Note: the PDK is modified. The flow below ran on IHP SG13G2 with a modified .lib file, in which the cells' delays, pin capacitances and power were randomly rescaled. The results are therefore not those of the original IHP SG13G2. The other PDK files (.lef, .gds, wire RC) are unchanged.

### src/rtl/alu_pkg.sv
// ALU opcode, flag-index and shared-unit state definitions.
// No logic; types and constants only.
// Not applicable: carries no handshakes.
package alu_pkg;

  typedef enum logic [3:0] {
    ADD  = 4'd0,
    SUB  = 4'd1,
    AND  = 4'd2,
    OR   = 4'd3,
    XOR  = 4'd4,
    SLT  = 4'd5,
    SLL  = 4'd6,
    SLTU = 4'd7,
    SRL  = 4'd8,
    SRA  = 4'd9
  } alu_op_e;

  localparam logic [3:0] ALU_OP_MAX = 4'd9;

  // Bit positions inside the {O,N,Z,C} flag nibble.
  localparam int FLAG_C = 0;
  localparam int FLAG_Z = 1;
  localparam int FLAG_N = 2;
  localparam int FLAG_O = 3;

  // Occupancy of the single shared result register.
  typedef enum logic {
    ST_EMPTY = 1'b0,
    ST_FULL  = 1'b1
  } arb_state_e;

  // Codes above the last defined opcode make the ALU return zero.
  function automatic logic is_illegal_op(input logic [3:0] ctrl);
    return ctrl > ALU_OP_MAX;
  endfunction

endpackage

### src/rtl/alu_share_arb_if.sv
// Bundles requester channels, the ALU operand/result wires and the response channel.
// No latency: wires only.
// Requests and response use valid/ready; the ALU leg is purely combinational.
interface alu_share_arb_if #(
  parameter int REG_BITS = 32,
  parameter int NUM_REQ  = 2,
  parameter int ID_BITS  = $clog2(NUM_REQ)
);

  logic [NUM_REQ-1:0]               req_valid;
  logic [NUM_REQ-1:0]               req_ready;
  logic [NUM_REQ-1:0][REG_BITS-1:0] req_a;
  logic [NUM_REQ-1:0][REG_BITS-1:0] req_b;
  logic [NUM_REQ-1:0][3:0]          req_ctrl;

  logic [REG_BITS-1:0]              alu_a;
  logic [REG_BITS-1:0]              alu_b;
  logic [3:0]                       alu_ctrl;
  logic [REG_BITS-1:0]              alu_c;
  logic [3:0]                       alu_onzc;

  logic                             rsp_valid;
  logic                             rsp_ready;
  logic [ID_BITS-1:0]               rsp_id;
  logic [REG_BITS-1:0]              rsp_data;
  logic [3:0]                       rsp_onzc;
  logic                             rsp_illegal;

  // Arbiter side.
  modport slave (
    input  req_valid, req_a, req_b, req_ctrl, alu_c, alu_onzc, rsp_ready,
    output req_ready, alu_a, alu_b, alu_ctrl,
           rsp_valid, rsp_id, rsp_data, rsp_onzc, rsp_illegal
  );

  // Requesters, ALU and response consumer side.
  modport master (
    output req_valid, req_a, req_b, req_ctrl, alu_c, alu_onzc, rsp_ready,
    input  req_ready, alu_a, alu_b, alu_ctrl,
           rsp_valid, rsp_id, rsp_data, rsp_onzc, rsp_illegal
  );

endinterface

### src/rtl/rr_arbiter.sv
// Round-robin request picker: first asserted request at or above ptr, wrapping.
// Combinational, zero latency.
// No backpressure of its own; the caller decides whether the grant is taken.
module rr_arbiter #(
  parameter int NUM_REQ = 2,
  parameter int ID_BITS = $clog2(NUM_REQ)
) (
  input  logic [NUM_REQ-1:0] req_i,
  input  logic [ID_BITS-1:0] ptr_i,
  output logic [NUM_REQ-1:0] grant_o,
  output logic [ID_BITS-1:0] grant_idx_o,
  output logic               any_grant_o
);

  // Requests rotated so bit 0 is the requester at ptr_i.
  logic [NUM_REQ-1:0] rot_w;
  int                 off_w;

  assign rot_w = NUM_REQ'({req_i, req_i} >> ptr_i);

  // Lowest set bit of the rotated vector is the winner; map it back to an absolute index.
  always_comb begin
    off_w       = 0;
    any_grant_o = 1'b0;
    for (int k = NUM_REQ - 1; k >= 0; k--) begin
      if (rot_w[k]) begin
        off_w       = k;
        any_grant_o = 1'b1;
      end
    end
    grant_idx_o = ID_BITS'((int'(ptr_i) + off_w) % NUM_REQ);
  end

  // One-hot form of the winning index.
  always_comb begin
    grant_o = '0;
    for (int i = 0; i < NUM_REQ; i++) begin
      grant_o[i] = any_grant_o && (grant_idx_o == ID_BITS'(i));
    end
  end

endmodule

### src/rtl/alu_share_arb.sv
// Shares one combinational ALU between NUM_REQ requesters with round-robin priority.
// Accepted request -> registered response one cycle later; one result per cycle sustained.
// A full, unaccepted result register blocks all req_ready; draining frees the slot in the same cycle.
module alu_share_arb
  import alu_pkg::*;
#(
  parameter int REG_BITS = 32,
  parameter int NUM_REQ  = 2,
  parameter int ID_BITS  = $clog2(NUM_REQ)
) (
  input  logic           clk,
  input  logic           rst_n,
  alu_share_arb_if.slave bus
);

  arb_state_e          state_q, state_d;
  logic [ID_BITS-1:0]  rr_ptr_q, rr_ptr_d;

  logic [ID_BITS-1:0]  rsp_id_q;
  logic [REG_BITS-1:0] rsp_data_q;
  logic [3:0]          rsp_onzc_q;
  logic                rsp_illegal_q;

  logic [NUM_REQ-1:0]  grant_oh;
  logic [ID_BITS-1:0]  grant_idx;
  logic                any_grant;
  logic                can_issue;
  logic                fire;

  logic [REG_BITS-1:0] mux_a;
  logic [REG_BITS-1:0] mux_b;
  logic [3:0]          mux_ctrl;

  rr_arbiter #(
    .NUM_REQ (NUM_REQ),
    .ID_BITS (ID_BITS)
  ) u_arb (
    .req_i       (bus.req_valid),
    .ptr_i       (rr_ptr_q),
    .grant_o     (grant_oh),
    .grant_idx_o (grant_idx),
    .any_grant_o (any_grant)
  );

  // Steer the granted requester onto the ALU; with no grant drive zeros so the ALU never sees X.
  always_comb begin
    mux_a    = '0;
    mux_b    = '0;
    mux_ctrl = '0;
    if (any_grant) begin
      mux_a    = bus.req_a[grant_idx];
      mux_b    = bus.req_b[grant_idx];
      mux_ctrl = bus.req_ctrl[grant_idx];
    end
  end

  assign bus.alu_a    = mux_a;
  assign bus.alu_b    = mux_b;
  assign bus.alu_ctrl = mux_ctrl;

  // Issue decision, result-register occupancy and priority rotation (rotates only on fire).
  always_comb begin
    state_d   = state_q;
    rr_ptr_d  = rr_ptr_q;
    can_issue = (state_q == ST_EMPTY) || bus.rsp_ready;
    fire      = can_issue && any_grant;
    case (state_q)
      ST_EMPTY: if (fire) state_d = ST_FULL;
      ST_FULL:  if (bus.rsp_ready && !fire) state_d = ST_EMPTY;
      default:  state_d = ST_EMPTY;
    endcase
    if (fire) begin
      rr_ptr_d = (grant_idx == ID_BITS'(NUM_REQ - 1)) ? '0 : grant_idx + 1'b1;
    end
  end

  assign bus.req_ready = can_issue ? grant_oh : '0;

  // State and priority pointer; reset discards any held result and returns priority to requester 0.
  always_ff @(posedge clk or negedge rst_n) begin
    if (!rst_n) begin
      state_q  <= ST_EMPTY;
      rr_ptr_q <= '0;
    end else begin
      state_q  <= state_d;
      rr_ptr_q <= rr_ptr_d;
    end
  end

  // Result register loads only on fire; a plain drain leaves the old contents in place.
  always_ff @(posedge clk or negedge rst_n) begin
    if (!rst_n) begin
      rsp_id_q      <= '0;
      rsp_data_q    <= '0;
      rsp_onzc_q    <= '0;
      rsp_illegal_q <= 1'b0;
    end else if (fire) begin
      rsp_id_q      <= grant_idx;
      rsp_data_q    <= bus.alu_c;
      rsp_onzc_q    <= bus.alu_onzc;
      rsp_illegal_q <= is_illegal_op(mux_ctrl);
    end
  end

  assign bus.rsp_valid   = (state_q == ST_FULL);
  assign bus.rsp_id      = rsp_id_q;
  assign bus.rsp_data    = rsp_data_q;
  assign bus.rsp_onzc    = rsp_onzc_q;
  assign bus.rsp_illegal = rsp_illegal_q;

endmodule

### src/flat_wrapper.sv
// flat-port wrapper written by rule: the top's interface ports become plain ports
module alu_share_arb_flat import alu_pkg::*;
#(
  parameter int REG_BITS = 32,
  parameter int NUM_REQ  = 2,
  parameter int ID_BITS  = $clog2(NUM_REQ)
)
  (clk, rst_n, bus_req_valid, bus_req_a, bus_req_b, bus_req_ctrl, bus_alu_c, bus_alu_onzc, bus_rsp_ready, bus_req_ready, bus_alu_a, bus_alu_b, bus_alu_ctrl, bus_rsp_valid, bus_rsp_id, bus_rsp_data, bus_rsp_onzc, bus_rsp_illegal);
  alu_share_arb_if #(.REG_BITS(REG_BITS), .NUM_REQ(NUM_REQ), .ID_BITS(ID_BITS)) bus_i ();
  input  logic clk;
  input  logic rst_n;
  input wire logic [$bits(bus_i.req_valid)-1:0] bus_req_valid;
  input wire logic [$bits(bus_i.req_a)-1:0] bus_req_a;
  input wire logic [$bits(bus_i.req_b)-1:0] bus_req_b;
  input wire logic [$bits(bus_i.req_ctrl)-1:0] bus_req_ctrl;
  input wire logic [$bits(bus_i.alu_c)-1:0] bus_alu_c;
  input wire logic [$bits(bus_i.alu_onzc)-1:0] bus_alu_onzc;
  input wire logic [$bits(bus_i.rsp_ready)-1:0] bus_rsp_ready;
  output wire logic [$bits(bus_i.req_ready)-1:0] bus_req_ready;
  output wire logic [$bits(bus_i.alu_a)-1:0] bus_alu_a;
  output wire logic [$bits(bus_i.alu_b)-1:0] bus_alu_b;
  output wire logic [$bits(bus_i.alu_ctrl)-1:0] bus_alu_ctrl;
  output wire logic [$bits(bus_i.rsp_valid)-1:0] bus_rsp_valid;
  output wire logic [$bits(bus_i.rsp_id)-1:0] bus_rsp_id;
  output wire logic [$bits(bus_i.rsp_data)-1:0] bus_rsp_data;
  output wire logic [$bits(bus_i.rsp_onzc)-1:0] bus_rsp_onzc;
  output wire logic [$bits(bus_i.rsp_illegal)-1:0] bus_rsp_illegal;
  assign bus_i.req_valid = bus_req_valid;
  assign bus_i.req_a = bus_req_a;
  assign bus_i.req_b = bus_req_b;
  assign bus_i.req_ctrl = bus_req_ctrl;
  assign bus_i.alu_c = bus_alu_c;
  assign bus_i.alu_onzc = bus_alu_onzc;
  assign bus_i.rsp_ready = bus_rsp_ready;
  assign bus_req_ready = bus_i.req_ready;
  assign bus_alu_a = bus_i.alu_a;
  assign bus_alu_b = bus_i.alu_b;
  assign bus_alu_ctrl = bus_i.alu_ctrl;
  assign bus_rsp_valid = bus_i.rsp_valid;
  assign bus_rsp_id = bus_i.rsp_id;
  assign bus_rsp_data = bus_i.rsp_data;
  assign bus_rsp_onzc = bus_i.rsp_onzc;
  assign bus_rsp_illegal = bus_i.rsp_illegal;
  alu_share_arb #(.REG_BITS(REG_BITS), .NUM_REQ(NUM_REQ), .ID_BITS(ID_BITS)) u_core (.clk(clk), .rst_n(rst_n), .bus(bus_i));
endmodule
### config.mk
export PLATFORM = ihp-sg13g2
export DESIGN_NAME = alu_share_arb_flat
export DESIGN_NICKNAME = d
export VERILOG_FILES = /design/src/rtl/alu_pkg.sv /design/src/rtl/alu_share_arb_if.sv /design/src/rtl/rr_arbiter.sv /design/src/rtl/alu_share_arb.sv /design/src/flat_wrapper.sv
export SDC_FILE = /design/constraint.sdc
export NUM_CORES = 1
export LEC_CHECK = 0
export CAP_MARGIN = 25
export CORE_ASPECT_RATIO = 1.4
export CORE_UTILIZATION = 41
export DETAILED_ROUTE_END_ITERATION = 16
export DONT_BUFFER_PORTS = 1
export LIB_FILES = /design/modified/sg13g2_stdcell_typ_1p20V_25C.lib
export PLACE_DENSITY = 0.57
export SLEW_MARGIN = 20
export SYNTH_ARGS = -nofsm -noshare
export SYNTH_HDL_FRONTEND = slang
export SYNTH_HIERARCHICAL = 1
export SYNTH_SLANG_ARGS = --single-unit
export TNS_END_PERCENT = 50
### constraint.sdc
create_clock -name clk -period 1.05 [get_ports clk]
set_input_delay 0.105 -clock clk [delete_from_list [all_inputs] [get_ports clk]]
set_output_delay 0.105 -clock clk [all_outputs]
set_load 0.01 [all_outputs]
### ihp-sg13g2_excerpts/config.mk
# From ihp-sg13g2/config.mk (excerpt)
# The design's config.mk overrides what is set with ?=.
export DONT_USE_CELLS += \
sg13g2_lgcp_1 \
sg13g2_sighold \
sg13g2_slgcp_1 \
sg13g2_dfrbp_2
export IO_PLACER_V ?= Metal2
export IO_PLACER_H ?= Metal3
export CORE_MARGIN ?= 17.5
export PLACE_DENSITY ?= 0.65
export MIN_ROUTING_LAYER    ?= Metal2
export MAX_ROUTING_LAYER    ?= Metal5
### ihp-sg13g2_excerpts/tech.lef
# From ihp-sg13g2/lef/sg13g2_tech.lef (excerpt)
LAYER Metal1
  TYPE ROUTING ;
  DIRECTION HORIZONTAL ;
  PITCH 0.42 ;
  WIDTH 0.16 ;
END Metal1
LAYER Metal2
  TYPE ROUTING ;
  DIRECTION VERTICAL ;
  PITCH 0.48 ;
  WIDTH 0.20 ;
END Metal2
LAYER Metal3
  TYPE ROUTING ;
  DIRECTION HORIZONTAL ;
  PITCH 0.42 ;
  WIDTH 0.20 ;
END Metal3
LAYER Metal4
  TYPE ROUTING ;
  DIRECTION VERTICAL ;
  PITCH 0.48 ;
  WIDTH 0.20 ;
END Metal4
LAYER Metal5
  TYPE ROUTING ;
  DIRECTION HORIZONTAL ;
  PITCH 0.42 ;
  WIDTH 0.20 ;
END Metal5
# From ihp-sg13g2/lef/sg13g2_stdcell.lef (excerpt)
SITE CoreSite
  CLASS CORE ;
  SIZE 0.48 BY 3.78 ;
END CoreSite
### ihp-sg13g2_excerpts/setRC.tcl
# From ihp-sg13g2/setRC.tcl (excerpt)
# Resistance in kohm and capacitance in pF, per um of wire. Final timing uses extracted values instead.
set_layer_rc -layer Metal2 -resistance 2.53519E-03 -capacitance 1.69121E-04
set_layer_rc -layer Metal3 -resistance 1.54329E-03 -capacitance 1.82832E-04
set_layer_rc -layer Metal4 -resistance 6.31424E-04 -capacitance 1.66454E-04
set_layer_rc -layer Metal5 -resistance 6.84051E-04 -capacitance 8.57431E-05
set_wire_rc -signal -resistance 2.07259E-03 -capacitance 1.73072E-04
set_wire_rc -clock -resistance 2.48603E-03 -capacitance 1.44812E-04
### ihp-sg13g2_excerpts/modified/cells.lib
/* modified .lib: these are not the original PDK's values */
/* Excerpt of the modified library that the flow read. Cells: for some kinds of gate, the type with
   the most total area after synthesis of run 1. Some cells of the worst setup path after layout of
   run 1 are included. Delay tables are given for some arcs of that path, cut to the rows and
   columns near its slews and loads. Of an arc's conditions, only those that set its delay on the
   path are kept. The other tables are samples, cut to their first index points. Everything else is
   left out. */
/* /design/modified/sg13g2_stdcell_typ_1p20V_25C.lib (modified) */
library (sg13g2_stdcell_typ_1p20V_25C) {
  delay_model : table_lookup;
  capacitive_load_unit (1,pf);
  leakage_power_unit : "1pW";
  time_unit : "1ns";
  voltage_unit : "1V";
  nom_voltage : 1.2;
  power_lut_template (POWER_7x7ds1) {
    variable_1 : input_transition_time;
    variable_2 : total_output_net_capacitance;
  }
  lu_table_template (TIMING_DELAY_7x7ds1) {
    variable_1 : input_net_transition;
    variable_2 : total_output_net_capacitance;
  }
  power_lut_template (passive_POWER_7x1ds1) {
    variable_1 : input_transition_time;
  }
  cell (sg13g2_a21o_2) {
    area : 14.5152;
    pin (X) {
      direction : "output";
      function : "((A1*A2)+B1)";
      max_capacitance : 0.6;
      timing () {
        related_pin : "A1";
        timing_sense : positive_unate;
        timing_type : combinational;
        when : "!B1";
        cell_fall (TIMING_DELAY_7x7ds1) {
          index_1 ("0.0186, 0.0966, 0.174");
          index_2 ("0.001, 0.0468, 0.078");
          values ( \
            "0.105713, 0.17509, 0.208834", \
            "0.133657, 0.203403, 0.23743", \
            "0.154437, 0.22555, 0.259688" \
          );
        }
      }
    }
    pin (A1) {
      direction : "input";
      capacitance : 0.00237696;
    }
    pin (A2) {
      direction : "input";
      capacitance : 0.00237175;
    }
    pin (B1) {
      direction : "input";
      capacitance : 0.00225379;
    }
  }
  cell (sg13g2_a21oi_1) {
    area : 9.072;
    cell_leakage_power : 157.978;
    pin (Y) {
      direction : "output";
      function : "!((A1*A2)+B1)";
      max_capacitance : 0.3;
    }
    pin (A1) {
      direction : "input";
      capacitance : 0.00247141;
    }
    pin (A2) {
      direction : "input";
      capacitance : 0.00250058;
    }
    pin (B1) {
      direction : "input";
      capacitance : 0.0023602;
    }
  }
  cell (sg13g2_and2_1) {
    area : 9.072;
    cell_leakage_power : 189.902;
    pin (X) {
      direction : "output";
      function : "(A*B)";
      max_capacitance : 0.3;
      timing () {
        related_pin : "A";
        timing_sense : positive_unate;
        timing_type : combinational;
        cell_rise (TIMING_DELAY_7x7ds1) {
          index_1 ("0.0186, 0.0966, 0.174");
          index_2 ("0.001, 0.0234, 0.039");
          values ( \
            "0.0543639, 0.110767, 0.146604", \
            "0.0807595, 0.137961, 0.173735", \
            "0.098081, 0.15596, 0.191919" \
          );
        }
      }
    }
    pin (A) {
      direction : "input";
      capacitance : 0.00193235;
    }
    pin (B) {
      direction : "input";
      capacitance : 0.00192745;
    }
  }
  cell (sg13g2_buf_1) {
    area : 7.2576;
    cell_leakage_power : 86.0473;
    pin (X) {
      direction : "output";
      function : "A";
      max_capacitance : 0.3;
    }
    pin (A) {
      direction : "input";
      capacitance : 0.00217285;
    }
  }
  cell (sg13g2_buf_16) {
    area : 45.36;
    pin (X) {
      direction : "output";
      function : "A";
      max_capacitance : 4.8;
      timing () {
        related_pin : "A";
        timing_sense : positive_unate;
        timing_type : combinational;
        cell_fall (TIMING_DELAY_7x7ds1) {
          index_1 ("0.0186, 0.0966, 0.174");
          index_2 ("0.001, 0.3744, 0.624");
          values ( \
            "0.0700664, 0.143812, 0.183496", \
            "0.111174, 0.186356, 0.225943", \
            "0.138468, 0.215916, 0.255636" \
          );
        }
      }
    }
    pin (A) {
      direction : "input";
      capacitance : 0.0163679;
    }
  }
  cell (sg13g2_dfrbpq_1) {
    area : 48.9888;
    cell_leakage_power : 484.99;
    pin (Q) {
      direction : "output";
      function : "IQ";
      max_capacitance : 0.3;
      timing () {
        related_pin : "CLK";
        timing_sense : non_unate;
        timing_type : rising_edge;
        cell_fall (TIMING_DELAY_7x7ds1) {
          index_1 ("0.0186, 0.0966, 0.174");
          index_2 ("0.001, 0.0234, 0.039");
          values ( \
            "0.135771, 0.184024, 0.214483", \
            "0.168867, 0.217231, 0.247811", \
            "0.191116, 0.239454, 0.270001" \
          );
        }
      }
    }
    pin (CLK) {
      direction : "input";
      capacitance : 0.00268659;
      internal_power () {
        rise_power (passive_POWER_7x1ds1) {
          index_1 ("0.0186, 0.0966");
          values ( \
            "0.00850604, 0.00820859" \
          );
        }
      }
    }
    pin (D) {
      direction : "input";
      capacitance : 0.00137703;
    }
    pin (RESET_B) {
      direction : "input";
      capacitance : 0.00493406;
    }
    ff (IQ,IQN) {
      clear : "RESET_B'";
      clocked_on : "CLK";
      next_state : "D";
    }
  }
  cell (sg13g2_inv_1) {
    area : 5.4432;
    cell_leakage_power : 90.0946;
    pin (Y) {
      direction : "output";
      function : "!(A)";
      max_capacitance : 0.3;
      timing () {
        related_pin : "A";
        timing_sense : negative_unate;
        timing_type : combinational;
        cell_rise (TIMING_DELAY_7x7ds1) {
          index_1 ("0.0186, 0.0966");
          index_2 ("0.001, 0.0234");
          values ( \
            "0.020976, 0.0865948", \
            "0.0406301, 0.129927" \
          );
        }
      }
    }
    pin (A) {
      direction : "input";
      capacitance : 0.00275275;
    }
  }
  cell (sg13g2_mux2_1) {
    area : 18.144;
    cell_leakage_power : 197.071;
    pin (X) {
      direction : "output";
      function : "(!S*A0)+(S*A1)";
      max_capacitance : 0.3;
      timing () {
        related_pin : "A0";
        timing_sense : positive_unate;
        timing_type : combinational;
        cell_rise (TIMING_DELAY_7x7ds1) {
          index_1 ("0.0186, 0.0966, 0.174");
          index_2 ("0.001, 0.0234");
          values ( \
            "0.0886492, 0.167891", \
            "0.128499, 0.208114", \
            "0.155616, 0.236233" \
          );
        }
      }
      internal_power () {
        related_pin : "S";
        rise_power (POWER_7x7ds1) {
          index_1 ("0.0186, 0.0966");
          index_2 ("0.001, 0.0234");
          values ( \
            "0.00553683, 0.005769", \
            "0.00548111, 0.00570151" \
          );
        }
      }
    }
    pin (A0) {
      direction : "input";
      capacitance : 0.00308641;
    }
    pin (A1) {
      direction : "input";
      capacitance : 0.00320192;
    }
    pin (S) {
      direction : "input";
      capacitance : 0.00560584;
    }
  }
  cell (sg13g2_nand2b_1) {
    area : 9.072;
    cell_leakage_power : 128.618;
    pin (Y) {
      direction : "output";
      function : "!(!A_N*B)";
      max_capacitance : 0.3;
      timing () {
        related_pin : "A_N";
        timing_sense : positive_unate;
        timing_type : combinational;
        cell_fall (TIMING_DELAY_7x7ds1) {
          index_1 ("0.0186, 0.0966, 0.174");
          index_2 ("0.001, 0.0234");
          values ( \
            "0.0519997, 0.131709", \
            "0.0787322, 0.158934", \
            "0.0953172, 0.175766" \
          );
        }
      }
      internal_power () {
        related_pin : "B";
        rise_power (POWER_7x7ds1) {
          index_1 ("0.0186, 0.0966");
          index_2 ("0.001, 0.0234, 0.039");
          values ( \
            "0.00167041, 0.00179559, 0.00177418", \
            "0.00155212, 0.00168775, 0.0017075" \
          );
        }
      }
    }
    pin (A_N) {
      direction : "input";
      capacitance : 0.00163679;
    }
    pin (B) {
      direction : "input";
      capacitance : 0.00220852;
    }
  }
  cell (sg13g2_nor2b_1) {
    area : 9.072;
    cell_leakage_power : 151.099;
    pin (Y) {
      direction : "output";
      function : "!(A+!B_N)";
      max_capacitance : 0.3;
      timing () {
        related_pin : "A";
        timing_sense : negative_unate;
        timing_type : combinational;
        cell_rise (TIMING_DELAY_7x7ds1) {
          index_1 ("0.0186, 0.0966, 0.174");
          index_2 ("0.001, 0.0234");
          values ( \
            "0.0494508, 0.235323", \
            "0.0815557, 0.284704", \
            "0.0988628, 0.331523" \
          );
        }
      }
    }
    pin (A) {
      direction : "input";
      capacitance : 0.00263113;
    }
    pin (B_N) {
      direction : "input";
      capacitance : 0.00203934;
    }
  }
  cell (sg13g2_o21ai_1) {
    area : 9.072;
    cell_leakage_power : 113.976;
    pin (Y) {
      direction : "output";
      function : "!((A1+A2)*B1)";
      max_capacitance : 0.3;
      timing () {
        related_pin : "A1";
        timing_sense : negative_unate;
        timing_type : combinational;
        cell_rise (TIMING_DELAY_7x7ds1) {
          index_1 ("0.0186, 0.0966");
          index_2 ("0.001, 0.0234, 0.039");
          values ( \
            "0.0782046, 0.261644, 0.387251", \
            "0.111558, 0.299557, 0.425496" \
          );
        }
      }
    }
    pin (A1) {
      direction : "input";
      capacitance : 0.00354013;
    }
    pin (A2) {
      direction : "input";
      capacitance : 0.00350763;
    }
    pin (B1) {
      direction : "input";
      capacitance : 0.00337011;
    }
  }
  cell (sg13g2_or2_1) {
    area : 9.072;
    cell_leakage_power : 111.448;
    pin (X) {
      direction : "output";
      function : "(A+B)";
      max_capacitance : 0.3;
      timing () {
        related_pin : "A";
        timing_sense : positive_unate;
        timing_type : combinational;
        cell_rise (TIMING_DELAY_7x7ds1) {
          index_1 ("0.0186, 0.0966");
          index_2 ("0.001, 0.0234, 0.039");
          values ( \
            "0.0862411, 0.187182, 0.253634", \
            "0.143102, 0.244843, 0.311376" \
          );
        }
      }
    }
    pin (A) {
      direction : "input";
      capacitance : 0.001975;
    }
    pin (B) {
      direction : "input";
      capacitance : 0.0018377;
    }
  }
}
The following results are with the modified .lib, not the original.
After elaboration in Yosys (flattened, before gate mapping):

Index checks and enable logic that the tools add are counted.

* bits in writable memories: 0
* memories: 0
* register bits: 40
* memory bits (read-only): 0
* bits in latches: 0
* bits of input ports: 177

* reductions and logical operators: 6
* mux-type cells: 18
* $lt $le $gt $ge: 2
* equal/unequal tests: 0
* shift operators: 1
* multiply operators: 0
* bitwise gates (word level): 2
* add/sub/neg operators: 2
* divide/modulo/power cells: 0

Operators by type and width (number)
* 32-bit two-way mux: 6
* 4-bit two-way mux: 3
* 1-bit two-way mux: 7
* 4-bit greater-than comparator, second input constant: 1
* 1-bit logical AND: 4
* 4-bit by 1-bit right shift with 2-bit output: 1
* 1-bit by 2-bit less-than comparator with 1-bit output, second input constant: 1
* 2-bit two-way mux: 1
* 1-bit NOT: 2
* 1-bit case mux with 2 select lines: 1
* 1-bit adder: 1
* 1-bit adder, second input constant: 1
* 1-bit logical NOT: 1
* 1-bit logical OR: 1

Depth between registers and ports, before layout:

Gate-level depths: netlist of run 1.

* depth in word-level cells: 8
* depth in mapped cells: 6
* gate-level depth less buffers: 5

Modules after synthesis:

Netlist of run 1, hierarchy kept.

By module, submodules not included
* alu_share_arb: area an instance 4753.7 um2, times used 1, sequential area each 1959.6 um2, cells each 322
* rr_arbiter: area an instance 74.4 um2, times used 1, sequential area each 0.0 um2, cells each 8

Worst setup path before layout of run 1:

No wires, ideal clock.

* path type: input to output
* from: in bus_req_valid[1]
* to: out bus_alu_b[18]
* slack: 0.220 ns
* path buffers: 2
* arrival time: 0.725 ns
* stages: 5
* required time: 0.945 ns
* cell sequence: or2_2 -> inv_1 -> buf_2 -> buf_2 -> a21oi_1

* word-level cells in the longest chain between the ends: 7
* elaborated cells between the ends (all ways): 9
* classes of those cells: add/sub: 1; shift: 1; mux: 7

Ends and longest elaborated chain
* from (decl): line flat_wrapper.sv:12 `input wire logic [$bits(bus_i.req_valid)-1:0] bus_req_valid;`
* 4-bit by 1-bit right shift with 2-bit output (*): line rr_arbiter.sv:19 `assign rot_w = NUM_REQ'({req_i, req_i} >> ptr_i);`
* 1-bit two-way mux (2 in a row): line rr_arbiter.sv:26 `if (rot_w[k]) begin`
* 1-bit adder: line rr_arbiter.sv:31 `grant_idx_o = ID_BITS'((int'(ptr_i) + off_w) % NUM_REQ);`
* 32-bit two-way mux (not written as such) (2 in a row): line alu_share_arb.sv:52 `mux_b = bus.req_b[grant_idx];`
* 32-bit two-way mux (*): line alu_share_arb.sv:50 `if (any_grant) begin`
* to (decl): line flat_wrapper.sv:21 `output wire logic [$bits(bus_i.alu_b)-1:0] bus_alu_b;`

Mark *: on every way between the ends. The rest lies on a longest branch, timed or not. The select of a mux whose other input is x is not followed.

Final worst setup path of run 1:

* from: reg u_core.rr_ptr_q
* to: out bus_alu_b[10]

* word-level cells in the longest chain between the ends: 7
* elaborated cells between the ends (all ways): 9
* classes of those cells: add/sub: 1; shift: 1; mux: 7

Ends and longest elaborated chain
* from (decl): line alu_share_arb.sv:17 `logic [ID_BITS-1:0] rr_ptr_q, rr_ptr_d;`
* from (signal assigned): line alu_share_arb.sv:86 `rr_ptr_q <= rr_ptr_d;`
* 4-bit by 1-bit right shift with 2-bit output: line rr_arbiter.sv:19
* 1-bit two-way mux (2 in a row): line rr_arbiter.sv:26
* 1-bit adder (*): line rr_arbiter.sv:31
* net u_core.grant_idx: line alu_share_arb.sv:25 `logic [ID_BITS-1:0] grant_idx;`
* 32-bit two-way mux (not written as such) (*) (2 in a row): line alu_share_arb.sv:52
* 32-bit two-way mux (*): line alu_share_arb.sv:50

The timed path passes the listed nets; every way through them passes the cells marked *. The select of a mux whose other input is x is not followed.

Cells and area after synthesis of run 1, for the excerpt's cell types:

Cells by type
* dfrbpq_1: number 40, area of all instances 1959.6 um2
* mux2_1: number 37, area of all instances 671.3 um2
* nand2b_1: number 70, area of all instances 635.0 um2
* a21oi_1: number 68, area of all instances 616.9 um2
* buf_1: number 19, area of all instances 137.9 um2
* buf_16: number 1, area of all instances 45.4 um2
* and2_1: number 4, area of all instances 36.3 um2
* o21ai_1: number 4, area of all instances 36.3 um2
* nor2b_1: number 3, area of all instances 27.2 um2
* or2_1: number 2, area of all instances 18.1 um2
* inv_1: number 2, area of all instances 10.9 um2
* other types (9): number 80, area of all instances 633.2 um2
* total: number 330, area of all instances 4828.1 um2

Worst setup path after layout of run 1, arc by arc:

With extracted wires. A load is pins plus wire; the timer also models wire resistance, so a delay can differ from the table's value at that load.

* path type: register to output
* launch clock arrival: 0.2432 ns

Arcs
* dfrbpq_1: pins CLK->Q, edge in and out rise->fall, input wire delay 0.0000 ns, input slew 0.0430 ns, fanout 2, load 0.0067 pF, arc delay 0.1584 ns
* a21o_2: pins A1->X, edge in and out fall->fall, input wire delay 0.0001 ns, input slew 0.0262 ns, fanout 4, load 0.0312 pF, arc delay 0.1539 ns
* buf_8: pins A->X, edge in and out fall->fall, input wire delay 0.0003 ns, input slew 0.0665 ns, fanout 2, load 0.0229 pF, arc delay 0.1039 ns
* buf_16: pins A->X, edge in and out fall->fall, input wire delay 0.0004 ns, input slew 0.0281 ns, fanout 4, load 0.0246 pF, arc delay 0.0797 ns
* buf_16: pins A->X, edge in and out fall->fall, input wire delay 0.0003 ns, input slew 0.0231 ns, fanout 8, load 0.0328 pF, arc delay 0.0787 ns
* buf_16: pins A->X, edge in and out fall->fall, input wire delay 0.0001 ns, input slew 0.0245 ns, fanout 8, load 0.0215 pF, arc delay 0.0772 ns
* nand2b_1: pins A_N->Y, edge in and out fall->fall, input wire delay 0.0003 ns, input slew 0.0224 ns, fanout 1, load 0.0058 pF, arc delay 0.0702 ns
* a21oi_2: pins A1->Y, edge in and out fall->rise, input wire delay 0.0000 ns, input slew 0.0388 ns, fanout 1, load 0.0158 pF, arc delay 0.0852 ns

* arrival time: 1.0523 ns
* required time: 0.9450 ns
* slack: -0.1073 ns

The following results are with the modified .lib, not the original.
==> results of run 1 <==
## repair_timing
action | 4_1_cts | 5_1_grt
setup buffers | 5 | 3
hold buffers | 29 | 9
setup endpoints to repair | 64 | 68
pin swaps | 62 | 6
resized for setup | 100 | 9
endpoints found under the hold margin | 69 | 48
## where the power goes
part,switching (mW),total [mW],internal [mW]
registers,0.148,1.90,1.76
logic,0.645,1.35,0.709
clock network,0.305,0.528,0.222
total,1.10,3.79,2.69
## worst max-delay path, cell delays in order, from the launching register on
cell	delay (ps)
dfrbpq_1	160
a21o_2	150
buf_8	100
buf_16	80
buf_16	80
buf_16	80
nand2b_1	70
a21oi_2	90
## layout by cell type, fill, tap and decap left out, types with 2 or more instances in the layout
cell and instances:
and2_1 4, mux2_1 37, buf_2 7, buf_16 17, buf_4 10, o21ai_1 4, nor2b_1 2, nand2b_1 70
inv_1 2, nor2_2 2, dlygate4sd3_1 37, buf_8 12, nand2_1 68, dfrbpq_1 40, a21oi_2 67, buf_1 18
or2_1 2
## layer usage
layer   wire length [µm]  part of all wire  vias to the layer above
Metal1                 -                 -                     1282
Metal2              8920              0.56                     1289
Metal3              6590              0.42                       45
Metal4               341             0.022                        0
Metal5                 0                 0                        -
## per-stage QoR
stage | instance area [µm²] | hold slack (ps) | utilization
finish | 6940 | 63.1 | 0.610
global route | 6940 | 26.0 | 0.610
CTS | 6620 | -52.1 | 0.582
detailed placement | 5210 | 202 | 0.458
global placement | 5210 | 208 | 0.458
floorplan | 4830 | 190 | -
## sequential cells by signal, indices dropped and copies added (netlist names)
register,count
u_core/rr_ptr_q,1
u_core/bus.rsp_valid,1
u_core/bus.rsp_onzc,4
u_core/bus.rsp_id,1
u_core/bus.rsp_illegal,1
u_core/bus.rsp_data,32
## worst paths after layout
path / start / end / slack (ps)
worst max register to register: u_core/rr_ptr_q / u_core/bus.rsp_illegal / 30
worst min register to register: u_core/bus.rsp_valid / u_core/bus.rsp_valid / 330
min in group clk: bus_req_ctrl[7] / u_core/bus.rsp_illegal / 90
worst max-delay path: u_core/rr_ptr_q / bus_alu_b[10] / -110
worst min-delay path: rst_n / u_core/bus.rsp_data[29] / 60
max in group asynchronous: rst_n / u_core/bus.rsp_data[22] / 950
## kinds of logic after synthesis
group | synth area share
flip-flops | 0.406
multiplexers | 0.139
AO/OA/AOI/OAI | 0.140
AND/OR/NAND/NOR | 0.258
buffers and inverters | 0.0567
## cell type report
type	count	area [µm²]
flip-flops and latches	40	1960
repair buffers	92	1870
fillers	546	4440
inverters	2	10.9
multi-input cells	262	2970
clock buffers	9	131
==> impl_results.md, run 1 <==
- Leakage Power: 304 nW
- Clock buffer depth: 2
- PwrDens: 545 nW/µm²
- Post-DP HPWL: 11.9 mm
- Vias per cell: 6.46
- Ys Warns: 5
- Status: finished with violations
- Most frequent cell after synthesis: nand2b_1
- Least-Margin Pin Slew: 235 ps
- Sequential-to-total area share from yosys stat: 0.406
- Startpoint Class: register
- Via count: 2,616
- Max_cap viols: 0
- Crit path arrival time: 1050 ps
- First-pass iteration count of the detailed router: 4
- CTS Sinks: 40
- CTS Buf Count: 9
- Post-route DRC violation count: 0
- RD Place Congestion: 0.711
- Min Tclk post-route: 1160 ps
- Fin crit share: 1.10
- Netlist cell types: 20
- DR WL/cell: 39.2 µm
- Synth Flop Type: dfrbpq_1
- First-pass GRT wire length: 21.9 mm
- Fin. max-slew vios: 0
- Synth area leaders: dfrbpq_1 41%, mux2_1 14%, nand2b_1 13%
- Max-Slew Margin vs Limit: 0.906
- CORE AREA: 11,400 µm²
- Post-synth top area cell: dfrbpq_1
- Failing checks: max-fanout violations, negative setup slack
- Setup Crit Path Kind: register to output pin
- Gate Count Post-Synth: 330
- Final worst slack: -107 ps
- Fin cells: 405
- Worst hold path type: input port to asynchronous set/reset pin
- FF+latch count, synth: 40
- Metal2 global-route usage: 0.266
- Clk root buf: buf_4
- Synth Area per Inst: 14.6 µm²
- Crit Path Max Fanout: 8
- Remaining antenna violation count: 0
- Unrepaired setup endpoints after global routing: true
- VDD IR-drop max: 10.7 mV
- Routed wire length: 15.9 mm
- Skew-Pair Late Insertion Delay: 250 ps
- Initial core utilization: 0.424
- Top Usage Layer GRT: Metal2
- CP Capture Type: output pin
- Boundary pin count: 286
- Total GRT Usage: 0.0994
- Post-synth top area share: 0.406
- Die X: 127 µm
- Final nets: 584
- Diode count: 0
- Power Total: 3.79 mW
- Synth Net Count: 507
- Initial antenna violation count: 0
- Setup TNS: -3340 ps
- Post-synth top cells: 70 x nand2b_1, 68 x a21oi_1, 68 x nand2_1
- Height of the die: 163 µm
- Pre-CTS setup slack: -10.4 ps
- Metal4 global-route usage: 0.00687
- Reg clk slew, reported paths: 50 ps
- Vias in the first global route: 2,664
- Critical path data required time: 940 ps
- Area Overhead vs Synth: 43.7%
- Max-fanout violation count: 1
- FP Rows: 33
- CTS tree: built
- GR Util Metal3: 0.141
- Initial DRC Count: 118
- Die ar.: 20,700 µm²
- Setup violators final: 59
- Total placed cells including tap cells: 350
- # Taps: 0
- Post-Syn Area: 4830 µm²
- Total grt overflow: 0
- Clock skew: 3.41 ps
- Buffers added on ports: 0
- Layout cell share with drive strength beyond 1: 0.294
- Largest net degree at the start of global routing: 41
- Final Hold Fails: 0
- Fmax: 864 MHz
- R2r worst-path depth: 8
- CTS H-tree lvls: 3
Power figures use the tool's default switching activity.
==> inputs of run 2 (changes only) <==
--- a/config.mk
+++ b/config.mk
@@ -12,6 +12,8 @@
 export DONT_BUFFER_PORTS = 1
 export LIB_FILES = /design/modified/sg13g2_stdcell_typ_1p20V_25C.lib
 export PLACE_DENSITY = 0.57
+export SETUP_SLACK_MARGIN = 0.5
+export SKIP_LAST_GASP = 1
 export SLEW_MARGIN = 20
 export SYNTH_ARGS = -nofsm -noshare
 export SYNTH_HDL_FRONTEND = slang
The following results are with the modified .lib, not the original.
==> run 2 against run 1 <==
The flow finishes with violations (negative hold slack, negative setup slack). Critical path depth unchanged. Fmax decreased by 2.5%. Via count decreased by 1.1%. First-iteration DRC count increased by 1.7%. Critical endpoint is now bus_alu_b[24]. Largest cell class unchanged.
==> impl_results.md, run 2 (synthesis results as in run 1) <==
- Final nets: 600 (+2.7%)
- Post-DP HPWL: 11.8 mm (-1.1%)
- Initial core utilization: 0.424 (unchanged)
- Total GRT Usage: 0.0938 (-0.00562)
- Placed Area: 5120 µm² (-1.7%)
- Fin area: 7040 µm² (+1.5%)
- Crit path arrival time: 1080 ps (+30 ps)
- Metal3 wire length: 6.84 mm (+3.7%)
- CTS Sinks: 40 (unchanged)
- Area Overhead vs Synth: 45.8%
- Setup violators final: 66 (+12%)
- Setup TNS: -4680 ps (-1340 ps)
- Post-route DRC violation count: 0 (unchanged)
- Wire length on Metal2: 8.00 mm (-10%)
- Failing checks: negative hold slack, negative setup slack
- Fill cell count: 560 (+2.6%)
- CTS tree: built
- Reg clk slew, reported paths: 50 ps (about the same)
- Vias per cell: 6.14 (-4.9%)
- Die ar.: 20,700 µm² (unchanged)
- Setup Crit Path Kind: register to output pin
- Startpoint Class: register
- DR WL/cell: 36.2 µm (-7.6%)
- Leakage Power: 296 nW (-2.8%)
- Via count: 2,587 (-1.1%)
- CP Capture Type: output pin
- Max-fanout violation count: 0 (-1)
- Height of the die: 163 µm (unchanged)
- Initial antenna violation count: 0 (unchanged)
- Total grt overflow: 0 (unchanged)
- Pre-CTS setup slack: -65.4 ps (-55.1 ps)
- Vias in the first global route: 2,597 (-2.5%)
- Status: finished with violations
- Final worst slack: -137 ps (-29.4 ps)
- WL Metal4: 386 µm (+13%)
- First-pass iteration count of the detailed router: 4 (unchanged)
- Max-Slew Margin vs Limit: 0.911 (+0.00471)
- Layout cell share with drive strength beyond 1: 0.330 (+0.0363)
- Initial DRC Count: 120 (+1.7%)
- Clock buffer depth: 2 (unchanged)
- Hold slack: -53.5 ps (-117 ps)
- Critical path data required time: 940 ps (about the same)
- Largest net degree at the start of global routing: 41 (unchanged)
- Fmax: 843 MHz (-2.5%)
- FP Rows: 33 (unchanged)
- Least-Margin Pin Slew: 223 ps (-11.8 ps)
- Remaining antenna violation count: 0 (unchanged)
- Most common cell after layout, fill and taps aside: nand2b_1
- CTS Buf Count: 9 (unchanged)
- Skew-Pair Late Insertion Delay: 240 ps (about the same)
- First-pass GRT wire length: 20.8 mm (-5.3%)
- CTS H-tree lvls: 3 (unchanged)
- Diode count: 0 (unchanged)
- # Taps: 0 (unchanged)
- Buffers added on ports: 0 (unchanged)
- VDD IR-drop max: 8.10 mV (-25%)
- Clock skew: 1.65 ps (-1.76 ps)
- CORE AREA: 11,400 µm² (unchanged)
- Most frequent cells in the layout: 69 x nand2b_1, 67 x a21oi_2, 56 x nand2_1
- Max_cap viols: 0 (unchanged)
- Largest register FFs: 32 (unchanged)
- Final Hold Fails: 41 (+41)
- Routed wire length: 15.2 mm (-4.0%)
- PwrDens: 540 nW/µm² (-1.1%)
- Fin. max-slew vios: 0 (unchanged)
- RD Place Congestion: 0.657 (-7.6%)
- Boundary pin count: 286 (unchanged)
- Fin crit share: 1.13 (+0.0280)
- Worst hold path type: input port to asynchronous set/reset pin
- Min Tclk post-route: 1190 ps (+29.4 ps)
- Clk root buf: buf_4
- Crit Path Max Fanout: 8 (unchanged)
- Die X: 127 µm (unchanged)
- Unrepaired setup endpoints after global routing: true
[run 2: cell count changes in the layout (fill, tap and decap cells not counted), moves of 3 or more]
| cell | previous run | this run |
|---|---|---|
| buf_8 | 12 | 15 |
| buf_2 | 7 | 14 |
| buf_1 | 18 | 28 |
| nand2_2 | 1 | 13 |
| buf_16 | 17 | 14 |
| nand2_1 | 68 | 56 |
[run 2: cell type report]
type / count / area, µm² / area share
Sequential cell: 40 / 1960 / 0.279
Multi-Input combinational cell: 262 / 3020 / 0.428
Inverter: 2 / 10.9 / 0.00155
Clock buffer: 9 / 131 / 0.0186
Timing Repair Buffer: 108 / 1920 / 0.273
[run 2: per-layer routing]
layer   GRT usage  part of all wire
Metal2      0.240              0.53
Metal3      0.146              0.45
Metal4          0             0.025
Metal5          0                 0
[run 2: stage by stage]
| stage | utilization | total power [mW] | hold slack (ps) | instances |
|---|---|---|---|---|
| final | 0.619 | 3.80 | -53.5 | 421 |
| after global routing | 0.619 | 4.00 | -70.4 | 421 |
| after CTS | 0.594 | 3.74 | -51.6 | 407 |
| after detailed placement | 0.450 | 2.78 | 204 | 358 |
| after global placement | 0.449 | 2.76 | 206 | 356 |
| after floorplan | - | 2.52 | 190 | 330 |
[run 2: repair_timing]
| item | 4_1_cts | 5_1_grt |
|---|---|---|
| gates resized for setup | 124 | 19 |
| setup endpoints to repair | 136 | 148 |
| hold buffers | 30 | 6 |
| endpoints found under the hold margin | 71 | 47 |
| setup buffers | 10 | 8 |
| pin swaps | 55 | 11 |
[run 2: worst paths after layout]
kind | startpoint | end | slack (ps) | cells after the start
setup / recovery | u_core/rr_ptr_q | bus_alu_b[24] | -140 | 7
hold / removal | rst_n | u_core/bus.rsp_data[22] | -50 | 0
setup reg to reg | u_core/rr_ptr_q | u_core/bus.rsp_illegal | -50 | 9
hold reg to reg | u_core/bus.rsp_valid | u_core/bus.rsp_valid | 280 | 2
max in group asynchronous | rst_n | u_core/bus.rsp_onzc[3] | 1070 | 0
min in group clk | bus_rsp_ready | u_core/bus.rsp_valid | -10 | 2
[run 2: worst max-delay path: stages (launching register included)]
cell	delay [ps]
dfrbpq_1	160
a21o_2	170
buf_8	110
buf_16	80
buf_16	80
buf_16	80
nand2b_1	70
a21oi_2	90
[run 2: power breakdown]
part | switching [mW] | internal [mW]
sequential | 0.146 | 1.76
combinational | 0.628 | 0.736
clock | 0.310 | 0.222
total | 1.08 | 2.72
==> inputs of run 3 (changes only) <==
--- a/config.mk
+++ b/config.mk
@@ -5,13 +5,14 @@
 export SDC_FILE = /design/constraint.sdc
 export NUM_CORES = 1
 export LEC_CHECK = 0
+export ABC_AREA = 1
 export CAP_MARGIN = 25
 export CORE_ASPECT_RATIO = 1.4
 export CORE_UTILIZATION = 41
 export DETAILED_ROUTE_END_ITERATION = 16
 export DONT_BUFFER_PORTS = 1
 export LIB_FILES = /design/modified/sg13g2_stdcell_typ_1p20V_25C.lib
-export PLACE_DENSITY = 0.57
+export PLACE_DENSITY = 0.56
 export SETUP_SLACK_MARGIN = 0.5
 export SKIP_LAST_GASP = 1
 export SLEW_MARGIN = 20
The following results are with the modified .lib, not the original.
==> run 3 against run 2 <==
Critical path type unchanged. Sequential cell count is the same. Count of clock-buffer cells in the layout grew 7. First-iteration DRC count grew 52%. Sequential power is essentially flat. Setup slack gained 43 ps. Design area grew 1.9%. The flow still finishes with violations (negative hold slack, negative setup slack). Utilization shrank 1.6 points. Via count grew 16%.
==> impl_results.md, run 3 <==
- Status: finished with violations
- Failing checks: negative hold slack, negative setup slack
- Hold slack: -56.8 ps (-3.32 ps)
- Skew-Pair Late Insertion Delay: 250 ps (about the same)
- Min Tclk post-route: 1140 ps (-42.8 ps)
- Initial antenna violation count: 0 (unchanged)
- Fin area: 7170 µm² (+1.9%)
- FF+latch count, synth: 40 (unchanged)
- PwrDens: 517 nW/µm² (-4.2%)
- # Taps: 0 (unchanged)
- Ys Warns: 5 (unchanged)
- Buffers added on ports: 0 (unchanged)
- Total grt overflow: 0 (unchanged)
- Via count: 2,988 (+16%)
- CTS Hold Bufs: 36 (+20%)
- Diode count: 0 (unchanged)
- Fin crit share: 1.09 (-0.0408)
- Setup Crit Path Kind: register to output pin
- First-pass iteration count of the detailed router: 4 (unchanged)
- VDD IR-drop max: 28.4 mV (+250%)
- Setup TNS: -3380 ps (+1310 ps)
- Startpoint Class: register
- Fill cell count: 625 (+12%)
- RD Place Congestion: 0.697 (+6.2%)
- Height of the die: 165 µm (+1.2%)
- Final Hold Fails: 40 (-2.4%)
- Clock skew: 2.09 ps (+0.439 ps)
- Setup violators final: 63 (-4.5%)
- Initial DRC Count: 182 (+52%)
- Die X: 128 µm (+1.1%)
- Fmax: 874 MHz (+3.7%)
- Area Overhead vs Synth: 44.1%
- Synth Net Count: 592 (+17%)
- Initial core utilization: 0.418 (-0.00624)
- Final nets: 695 (+16%)
- CTS tree: built
- Crit path arrival time: 1040 ps (-40 ps)
- Post-synth top cells: 108 x inv_1, 103 x o21ai_1, 67 x a21oi_1
- Least-Margin Pin Slew: 202 ps (-20.7 ps)
- Final worst slack: -93.9 ps (+42.8 ps)
- Total GRT Usage: 0.0973 (+0.00354)
- Crit Path Max Fanout: 8 (unchanged)
- Post-DP HPWL: 12.7 mm (+7.3%)
- Gate Count Post-Synth: 415 (+26%)
- Largest register FFs: 32 (unchanged)
- Max-fanout violation count: 0 (unchanged)
- Boundary pin count: 286 (unchanged)
- CP Capture Type: output pin
- R2r startpoint: u_core/rr_ptr_q
- Reg clk slew, reported paths: 50 ps (about the same)
- CTS Sinks: 40 (unchanged)
- Reg-to-Reg End: u_core/bus.rsp_illegal
- Unrepaired setup endpoints after global routing: true
- Most frequent cells in the layout: 105 x inv_1, 103 x o21ai_1, 65 x a21oi_2
- CTS Buf Count: 9 (unchanged)
- Leakage Power: 315 nW (+6.5%)
- Pre-CTS setup slack: -79.6 ps (-14.2 ps)
- Netlist cell types: 14 (-30%)
- Vias per cell: 5.71 (-7.0%)
- Vias in the first global route: 2,948 (+14%)
- FF-to-FF setup slack: -30 ps (+20 ps)
- Largest net degree at the start of global routing: 41 (unchanged)
- Synth Area per Inst: 12.0 µm² (-18%)
- Post-route DRC violation count: 0 (unchanged)
- CORE AREA: 11,900 µm² (+4.7%)
- Post-Syn Area: 4980 µm² (+3.1%)
- Max-Slew Margin vs Limit: 0.919 (+0.00824)
- Power Total: 3.71 mW (-2.4%)
- Fin. max-slew vios: 0 (unchanged)
- Most frequent cell after synthesis: inv_1
- DR WL/cell: 30.7 µm (-15%)
- Die ar.: 21,200 µm² (+2.3%)
- Most common cell after layout, fill and taps aside: inv_1
- Synth Flop Type: dfrbpq_1
- FP Rows: 34 (+3.0%)
- CTS H-tree lvls: 3 (unchanged)
- First-pass GRT wire length: 22.2 mm (+7.0%)
- Routed wire length: 16.1 mm (+5.5%)
- Remaining antenna violation count: 0 (unchanged)
- Synth area leaders: dfrbpq_1 39%, o21ai_1 19%, a21oi_1 12%
- Post-synth top area share: 0.394 (-0.0123)
- Worst hold path type: input port to asynchronous set/reset pin
- Sequential-to-total area share from yosys stat: 0.394 (-0.0123)
- Clk root buf: buf_4
- R2r worst-path depth: 15 (+6)
- Critical path data required time: 940 ps (about the same)
- Placed Area: 5320 µm² (+3.9%)
- Layout cell share with drive strength beyond 1: 0.264 (-0.0663)
- Post-synth top area cell: dfrbpq_1
- Max_cap viols: 0 (unchanged)
- Clock buffer depth: 2 (unchanged)
==> run 3: layer usage <==
layer / track usage / wire (µm)
Metal2: 0.253 / 8890
Metal3: 0.148 / 6890
Metal4: 0 / 283
Metal5: 0 / 0
==> run 3: worst max path at each step <==
stage,startpoint,endpoint,depth (start not counted)
floorplan,u_core/rr_ptr_q,bus_alu_b[13],9
global placement,bus_req_valid[1],bus_alu_b[11],6
detailed placement,u_core/rr_ptr_q,bus_alu_a[1],9
CTS,u_core/rr_ptr_q,bus_alu_a[31],8
global route,u_core/rr_ptr_q,bus_alu_b[31],9
finish,u_core/rr_ptr_q,bus_alu_b[31],9
==> run 3: stage by stage <==
step	cells	utilization
after floorplan	415	-
after global placement	445	0.447
after detailed placement	446	0.447
after CTS	514	0.566
after global routing	523	0.603
final	523	0.603
==> run 3: power by group <==
group	internal, mW	switching [mW]	total (mW)
logic	0.542	0.678	1.22
registers	1.75	0.131	1.88
clock network	0.275	0.330	0.606
==> run 3: kinds of logic after synthesis <==
family	share of synthesized area
AND/OR/NAND/NOR	0.0980
AO/OA/AOI/OAI	0.310
flip-flops	0.394
buffers and inverters	0.199
==> run 3: critical path, stage by stage, from the launching register on <==
cell and delay, ps:
dfrbpq_2 180, nand2_2 40, nand2_2 30, nand2_2 70
inv_8 50, buf_16 80, buf_16 80, buf_16 80
o21ai_1 90, a21oi_2 100
==> run 3: repair_timing <==
item                                    4_1_cts  5_1_grt
setup buffers                                16        9
endpoints found under the hold margin        76       40
pin swaps                                    23       24
resized for setup                            87       35
endpoints found under the setup margin      148      149
==> run 3: cell type report <==
type | instances | area, µm² | share of cell area
multi-input cells | 233 | 2400 | 0.335
repair buffers | 123 | 2000 | 0.278
flip-flops and latches | 40 | 1960 | 0.274
inverters | 111 | 633 | 0.0883
clock buffers | 16 | 181 | 0.0253
